==> config.mk <==
export PLATFORM = asap7
export DESIGN_NAME = core_scheduler
export DESIGN_NICKNAME = d
export VERILOG_FILES = /design/src/rtl/core_scheduler.sv
export SDC_FILE = /design/constraint.sdc
export NUM_CORES = 2
export LEC_CHECK = 0
export BUFFER_PORTS_ARGS = -buffer_cell BUFx4_ASAP7_75t_R
export CORE_AREA = 1.2 1.2 62.8 63
export CORNER = TC
export DETAILED_ROUTE_END_ITERATION = 12
export DIE_AREA = 0 0 64 64.2
export GPL_TIMING_DRIVEN = 0
export SLEW_MARGIN = 5
export SYNTH_ARGS = -nofsm -noshare
export SYNTH_HDL_FRONTEND = slang
export SYNTH_SLANG_ARGS = --single-unit
==> constraint.sdc <==
# times in ps, capacitances in fF
create_clock -name i_clk -period 6650 [get_ports i_clk]
set_clock_uncertainty 5 [all_clocks]
set_input_delay 665 -clock i_clk [delete_from_list [all_inputs] [get_ports i_clk]]
set_output_delay 665 -clock i_clk [all_outputs]
set_load 0.5 [all_outputs]
==> src/rtl/core_scheduler.sv <==
`default_nettype none
// +----------------------------------------------------------------------------+
// | core_scheduler: round-robin job dispatch from the input FIFO to NUM_CORES  |
// | hash cores; results are written to the output FIFO in dispatch order.      |
// | Rev 1.0                                                                    |
// +----------------------------------------------------------------------------+
module core_scheduler #(
    parameter int NUM_CORES  = 4,
    parameter int DATA_WIDTH = 256,
    parameter int CIDX_W     = (NUM_CORES > 1) ? $clog2(NUM_CORES) : 1
) (
    input  logic                            i_clk,
    input  logic                            i_reset,
    input  logic                            i_enable,
    input  logic [DATA_WIDTH-1:0]           i_in_fifo_data,
    input  logic                            i_in_fifo_empty,
    output logic                            o_in_fifo_rd_en,
    output logic [NUM_CORES-1:0]            o_core_start,
    output logic [DATA_WIDTH-1:0]           o_core_data,
    input  logic [NUM_CORES-1:0]            i_core_done,
    input  logic [NUM_CORES*DATA_WIDTH-1:0] i_core_result,
    output logic [NUM_CORES-1:0]            o_core_ack,
    output logic                            o_out_fifo_wr_en,
    output logic [DATA_WIDTH-1:0]           o_out_fifo_data,
    input  logic                            i_out_fifo_alm_full,
    output logic                            o_idle,
    output logic                            o_error,
    output logic [31:0]                     o_jobs_dispatched,
    output logic [31:0]                     o_jobs_collected
);

    localparam int CNT_W = $clog2(NUM_CORES + 1);

    localparam logic [0:0] D_IDLE  = 1'b0;
    localparam logic [0:0] D_ISSUE = 1'b1;
    localparam logic [0:0] C_IDLE  = 1'b0;
    localparam logic [0:0] C_WRITE = 1'b1;

    logic [0:0]            r_dstate, w_dstate_nxt;
    logic [0:0]            r_cstate, w_cstate_nxt;
    logic [NUM_CORES-1:0]  r_busy, w_busy_nxt;
    logic [CIDX_W-1:0]     r_rr_ptr;
    logic [CIDX_W-1:0]     r_q [NUM_CORES];
    logic [CIDX_W-1:0]     r_head, r_tail;
    logic [CNT_W-1:0]      r_count, w_count_nxt;

    logic                  r_rd_en, r_wr_en, r_idle, r_error;
    logic [NUM_CORES-1:0]  r_start, r_ack;
    logic [DATA_WIDTH-1:0] r_core_data, r_out_data;
    logic [31:0]           r_disp, r_coll;

    logic                  w_sel_found;
    logic [CIDX_W-1:0]     w_sel;
    logic [CIDX_W-1:0]     w_head_core;
    logic [NUM_CORES-1:0]  w_sel_oh, w_head_oh;
    logic                  w_dispatch, w_collect, w_retire, w_done_err, w_idle_nxt;

    function automatic logic [CIDX_W-1:0] f_inc(input logic [CIDX_W-1:0] p);
        if (int'(p) == NUM_CORES - 1) return '0;
        return p + 1'b1;
    endfunction

    // First free core at or after the round-robin pointer, wrapping.
    always_comb begin
        int                v_idx;
        logic [CIDX_W-1:0] v_cidx;
        w_sel_found = 1'b0;
        w_sel       = '0;
        v_idx       = 0;
        v_cidx      = '0;
        for (int i = 0; i < NUM_CORES; i++) begin
            v_idx  = (int'(r_rr_ptr) + i) % NUM_CORES;
            v_cidx = v_idx[CIDX_W-1:0];
            if (!w_sel_found && !r_busy[v_cidx]) begin
                w_sel_found = 1'b1;
                w_sel       = v_cidx;
            end
        end
    end

    always_comb begin
        w_dstate_nxt = r_dstate;
        case (r_dstate)
            D_IDLE:  if (w_dispatch) w_dstate_nxt = D_ISSUE;
            D_ISSUE: w_dstate_nxt = D_IDLE;
            default: w_dstate_nxt = D_IDLE;
        endcase
        w_cstate_nxt = r_cstate;
        case (r_cstate)
            C_IDLE:  if (w_collect) w_cstate_nxt = C_WRITE;
            C_WRITE: w_cstate_nxt = C_IDLE;
            default: w_cstate_nxt = C_IDLE;
        endcase
    end

    always_comb begin
        w_head_core = r_q[r_head];
        w_dispatch  = (r_dstate == D_IDLE) && i_enable && !i_in_fifo_empty && w_sel_found;
        w_collect   = (r_cstate == C_IDLE) && (r_count != '0) && i_core_done[w_head_core]
                      && !i_out_fifo_alm_full;
        w_retire    = (r_cstate == C_WRITE);
        w_done_err  = (r_cstate == C_IDLE) && (|(i_core_done & ~r_busy));

        w_sel_oh            = '0;
        w_sel_oh[w_sel]     = w_dispatch;
        w_head_oh           = '0;
        w_head_oh[w_head_core] = 1'b1;

        w_busy_nxt = (r_busy | w_sel_oh) & ~(w_retire ? w_head_oh : '0);

        w_count_nxt = r_count;
        if (w_dispatch && !w_retire)
            w_count_nxt = r_count + 1'b1;
        else if (!w_dispatch && w_retire)
            w_count_nxt = r_count - 1'b1;

        w_idle_nxt = (w_busy_nxt == '0) && (w_count_nxt == '0);
    end

    always_ff @(posedge i_clk or posedge i_reset) begin
        if (i_reset) begin
            r_dstate    <= D_IDLE;
            r_cstate    <= C_IDLE;
            r_busy      <= '0;
            r_rr_ptr    <= '0;
            r_head      <= '0;
            r_tail      <= '0;
            r_count     <= '0;
            r_rd_en     <= 1'b0;
            r_start     <= '0;
            r_core_data <= '0;
            r_wr_en     <= 1'b0;
            r_ack       <= '0;
            r_out_data  <= '0;
            r_idle      <= 1'b1;
            r_error     <= 1'b0;
            r_disp      <= '0;
            r_coll      <= '0;
        end else begin
            r_dstate <= w_dstate_nxt;
            r_cstate <= w_cstate_nxt;
            r_busy   <= w_busy_nxt;
            r_count  <= w_count_nxt;
            r_idle   <= w_idle_nxt;
            r_rd_en  <= w_dispatch;
            r_start  <= w_sel_oh;
            r_wr_en  <= w_collect;
            r_ack    <= w_collect ? w_head_oh : '0;
            if (w_dispatch) begin
                r_core_data <= i_in_fifo_data;
                r_tail      <= f_inc(r_tail);
                r_rr_ptr    <= f_inc(w_sel);
                r_disp      <= r_disp + 32'd1;
            end
            if (w_collect)
                r_out_data <= i_core_result[w_head_core*DATA_WIDTH +: DATA_WIDTH];
            if (w_retire) begin
                r_head <= f_inc(r_head);
                r_coll <= r_coll + 32'd1;
            end
            if (w_done_err)
                r_error <= 1'b1;
        end
    end

    // Queue storage needs no reset: entries are only read while count > 0.
    always_ff @(posedge i_clk) begin
        if (w_dispatch)
            r_q[r_tail] <= w_sel;
    end

    assign o_in_fifo_rd_en   = r_rd_en;
    assign o_core_start      = r_start;
    assign o_core_data       = r_core_data;
    assign o_core_ack        = r_ack;
    assign o_out_fifo_wr_en  = r_wr_en;
    assign o_out_fifo_data   = r_out_data;
    assign o_idle            = r_idle;
    assign o_error           = r_error;
    assign o_jobs_dispatched = r_disp;
    assign o_jobs_collected  = r_coll;

endmodule
`default_nettype wire

Yosys cells after proc, flatten, opt, wreduce, memory -nomap -nowiden
Memories as Yosys holds them, arrays and structs flattened.
Cells that the tools add are included.
W data, S select, Z words.
{ "op_classes": {"eq_ne": 3, "order_cmp": 8, "shifts": 1, "muxes": 43, "n_addsub": 10, "bitwise_logic": 8, "n_reduce_logical": 28} }
{ "ops": {"columns": ["operator", "n"], "rows": [
  ["$shiftx A1024 B11 Y256", 1],
  ["$add A32 B1 Y32 const B", 2],
  ["$mux W1", 20],
  ["$mux W2", 10],
  ["$lt A2 B3 Y1 const B", 6],
  ["$logic_and A1 B1 Y1", 15],
  ["$and A4 B4 Y4", 3],
  ["$bmux W1 S2", 5],
  ["$logic_not A1 Y1", 9],
  ["$add A2 B1 Y2 const B", 4],
  ["$mux W4", 2],
  ["$not A4 Y4", 2],
  ["$eq A2 B1 Y1 const B", 3],
  ["$mux W3", 2],
  ["$add A2 B2 Y2 const B", 2],
  ["$demux W1 S2", 2],
  ["$ge A2 B1 Y1 const B", 2],
  ["$logic_not A4 Y1", 1],
  ["$or A4 B4 Y4", 1],
  ["$pmux W1 S2", 2],
  ["$reduce_or A4 Y1", 1],
  ["$add A3 B1 Y3 const B", 1],
  ["$logic_not A3 Y1", 1],
  ["$reduce_bool A3 Y1", 1],
  ["2 further kinds", 3]
]} }
{ "totals": {"word_cells": 119, "in_bits": 1289, "register_bits": 603, "mem_bits_rw": 8, "out_inout_bits": 588, "mem_count": 1} }
{ "mem_list": {"columns": ["memory", "words", "word_bits", "read_ports", "rd_clocked_by_memory_dff", "wr", "line_no", "text"], "rows": [
  ["r_q", 4, 2, 1, 0, 1, "43", "logic [CIDX_W-1:0] r_q [NUM_CORES];"]
]} }

Logic depth before layout (Yosys ltp)
{ "logic_depth": {"depth_word": 21, "ltp_mapped": 11, "mapped_depth_nobuf": 7} }

Worst setup path before layout
No wires, ideal clock.
{ "synth_timing": {"kind": "input -> register", "start": "input port i_enable", "end": "register r_disp[31], in the netlist o_jobs_dispatched[31]", "setup_ps": 24.1, "required_ps": 6620.9, "n_path_buf": 1, "path_slack_ps": 5720.5, "t_arrival_ps": 900.4, "stages": 7, "cell_sequence": "AND2x2 -> NAND3x1 -> BUFx2 -> OR4x2 -> OR4x2 -> OR5x1 -> XNOR2x1"} }
{ "synth_between": {"elab_chain_cells": 3} }
{ "synth_lines": {"columns": ["item", "line_no", "text"], "rows": [
  ["start: declaration", "14", "input logic i_enable,"],
  ["$logic_and A1 B1 Y1 (3 in series)", "98", "w_dispatch = (r_dstate == D_IDLE) && i_enable && !i_in_fifo_empty && w_sel_found;"],
  ["end signal: assignment", "153", "r_disp <= r_disp + 32'd1;"],
  ["end: declaration", "50", "logic [31:0] r_disp, r_coll;"]
]} }
No other way between the ends.
A chain may end at the register's enable or synchronous reset.

==> metrics.md <==
| Metric | Value |
|---|---|
| M4 WL | `7.52 mm` |
| Hold_buf cts | `0` |
| CP startpoint kind | `primary input` |
| Final Non-Filler Cells | `7402` |
| Total gr overflow | `0` |
| CTS resizes | `0` |
| Area of the multi-input gates | `271 µm²` |
| Initial drt markers | `1012` |
| Max cap viols | `0` |
| Distinct cells, synth | `37` |
| Gp weighted congestion | `around 0.7` |
| Crit Path Max Fanout | `51` |
| M2 Wirelength | `12.3 mm` |
| Maximum clock rate | `1020 MHz` |
| Util after Layout | `0.217` |
| Initial Util | `0.147` |
| Final slew viol count | `0` |
| Skew-Pair Late Insertion Delay | `103 ps` |
| PD cells | `1140 nW/µm²` |
| DIE AREA | `4110 µm²` |
| Finish-stage setup viols | `0` |
| Die Y | `64.2 µm` |
| Leak | `0.649 µW` |
| Post-CTS setup buffers | `0` |
| Final Cell Area | `822 µm²` |
| Synth top area share | `0.409` |
| Post-Route Setup TNS | `0 ps` |
| Clock tree sinks | `609` |
| DRC errors left | `0` |
| Highest routed layer | `M7` |
| DP Area | `~800 µm²` |
| Longest Clk Path Bufs | `3` |
| Final WS setup | `around 5700 ps` |
| CP Data Required Time | `6762 ps` |
| Number of global-route vias before repair | `47500` |
| First-pass GRT wire length | `48.8 mm` |
| DR WL/cell | `around 5.4 µm` |
| CTS root buf | `BUFx16f` |
| Layout cell share with drive strength beyond 1 | `0.441` |
| Seq/Total Area, Yosys | `0.414` |
| Total Wirelength | `39.7 mm` |
| Num CTS Buffers | `41` |
| Worst-path clk slew | `roughly 15 ps` |
| H-tree levels | `2` |
| I/O Buffers | `between 1500 and 2000` |
| Routed vias/inst | `7.53` |
| Detailed-placement wirelength estimate | `35.1 mm` |
| Final hold violation count | `0` |
| Antenna viol nets, final | `0` |
| Layout fillers | `16400` |
| Biggest area consumer among synthesized cells | `DFFASRHQNx1` |
| P&R area growth vs syn | `47.8%` |
| Core area | `3790 µm²` |
| Syn Area/Cell | `0.134 µm²` |
| Period utilisation layout | `0.147` |
| I/O pin cnt | `1877` |
| WP data arrival | `1090 ps` |
| Synth Register Bits | `609` |
| Syn Inst Count | `between 4000 and 5000` |
| CTS tree | `done` |
| Setup WS pre-CTS | `5583 ps` |
| HP Class | `flop to flop` |
| Slew headroom | `0.560` |
| Post-Syn Area | `556 µm²` |
| Maximum vdd drop | `0.000329 V` |
| Ant. Diodes | `0` |
| Final min period | `978 ps` |
| Wire length on M3 | `15.7 mm` |
| Synth area leaders | `DFFASRHQNx1, AND3x1, AOI211x1` |
| Drt pass-1 iters | `4` |
| Critical path capture point type | `asynchronous set/reset pin` |
| Cell row count | `228` |
| Number of synthesis warnings | `1` |
| Worst slew pin tran | `141 ps` |
| Register area | `230 µm²` |
| RSZ-0062 raised after global routing | `false` |
| Setup Crit Path Kind | `primary input to asynchronous set/reset pin` |
| Largest net degree at the start of global routing | `53` |
| Placed Cells | `7329` |
| Vias after detailed routing | `55700` |
| Die X-Extent | `between 60 and 70 µm` |
| Status | `complete, no violations` |
| Fin nets | `7975` |
| GRT Total Usage | `0.111` |
[kinds of logic (layout without fill, tap and decap cells)]
kind of cell | count (synthesis) | in the layout | share of synthesized area
xor+xnor | 56 | 56 | 0.0162
buf+inv | 993 | 2955 | 0.0995
flops | 609 | 609 | 0.414
other cells | 1 | 601 | 0.0000786
compound gates | 1339 | 1339 | 0.287
simple gates | 1156 | 1156 | 0.183
[metrics by stage]
stage	power [µW]	hold WS [ps]
global route	971	63.9
floorplan	596	56.8
detailed placement	821	60.5
finish	936	61.5
CTS	939	61.1
global placement	824	60.6
[cells in the mapped netlist, drive strengths merged]
cell type and n:
XOR2 2, OAI21 270, AO32 5, NOR2 19
AND2 21, INV 614, XNOR2 54, TIEHI 1
NAND2 9, AO22 2, AND4 1, AOI211 256
OR4 17, AOI221 1, OR3 288, AOI21 258
OR5 6, AO21 270, OR2 264, OA21 266
AO211 2, BUF 379, OA211 5, AND5 1
DFFASRHQN 601, DFFHQN 8, AO221 4, NAND3 1
AND3 526, NOR3 3
[final cells by class]
class,count,share of cell area
tie cells,601,0.0320
well taps,686,0.0243
multi-input cells,2551,0.329
inverters,614,0.0327
repair buffers,1889,0.240
plain buffers,379,0.0346
flip-flops and latches,609,0.280
clock buffers,53,0.0243
clock inverters,20,0.00321
[worst paths after layout]
path | from | to | slack, ps | cells after the start
worst min register to register | r_q[1][0]$_DFFE_PP_ | r_q[1][0]$_DFFE_PP_ | 61 | 2
worst max-delay path | i_reset | o_out_fifo_data[79]$_DFFE_PP0P_ | 5672 | 7
max in group i_clk | i_enable | o_core_data[82]$_DFFE_PP0P_ | 5707 | 8
min in group asynchronous | i_reset | o_core_data[217]$_DFFE_PP0P_ | 575 | 2
worst max register to register | r_head[0]$_DFFE_PP0P_ | o_out_fifo_data[196]$_DFFE_PP0P_ | 6094 | 10
worst min-delay path | r_q[1][0]$_DFFE_PP_ | r_q[1][0]$_DFFE_PP_ | 61 | 2
[metal layers]
layer	track usage	vias up
M7	0.000441	-
M6	0.00538	20
M5	0.0640	76
M4	0.0998	1335
M3	0.186	5207
M2	0.202	30600
M1	-	18500
[layout by cell type, fill, tap and decap left out, types with 4 or more instances in the layout]
cell type	count
DFFASRHQNx1	601
BUFx8	4
DFFHQNx1	8
BUFx10	4
AO21x1	270
BUFx3	45
OAI21x1	270
AOI211x1	256
BUFx4	1876
AO32x1	5
AOI21x1	258
OA211x2	5
OR5x1	6
OR3x1	288
NOR2x1	18
INVx3	6
BUFx2	333
INVx5	5
OA21x2	266
TIEHIx1	601
NAND2x1	9
INVx4	4
OR4x1	14
AND2x2	21
INVx1	612
XNOR2x2	52
OR2x2	264
AND3x1	526
AO221x1	4
BUFx24	54
[registers in the layout (all words and copies together), names as in the netlist]
register	cells
o_core_ack	4
o_jobs_collected	32
r_dstate	1
r_head	2
o_error	1
r_cstate	1
o_core_start	4
r_q	8
o_idle	1
o_jobs_dispatched	32
r_count	3
r_rr_ptr	2
o_out_fifo_data	256
o_core_data	256
r_tail	2
r_busy	4
[worst max-delay path, cell delays in order]
cell and delay, ps:
BUFx4 24, INVx4 31, BUFx24 47, BUFx24 37, BUFx24 43, BUFx24 50, BUFx24 51
[where the power goes]
part           internal [µW]  switching [µW]  leakage, µW
sequential               155            21.8        0.109
clock                   69.3            47.0       0.0348
combinational            263             379        0.506
(Power assumes the default switching activity.)
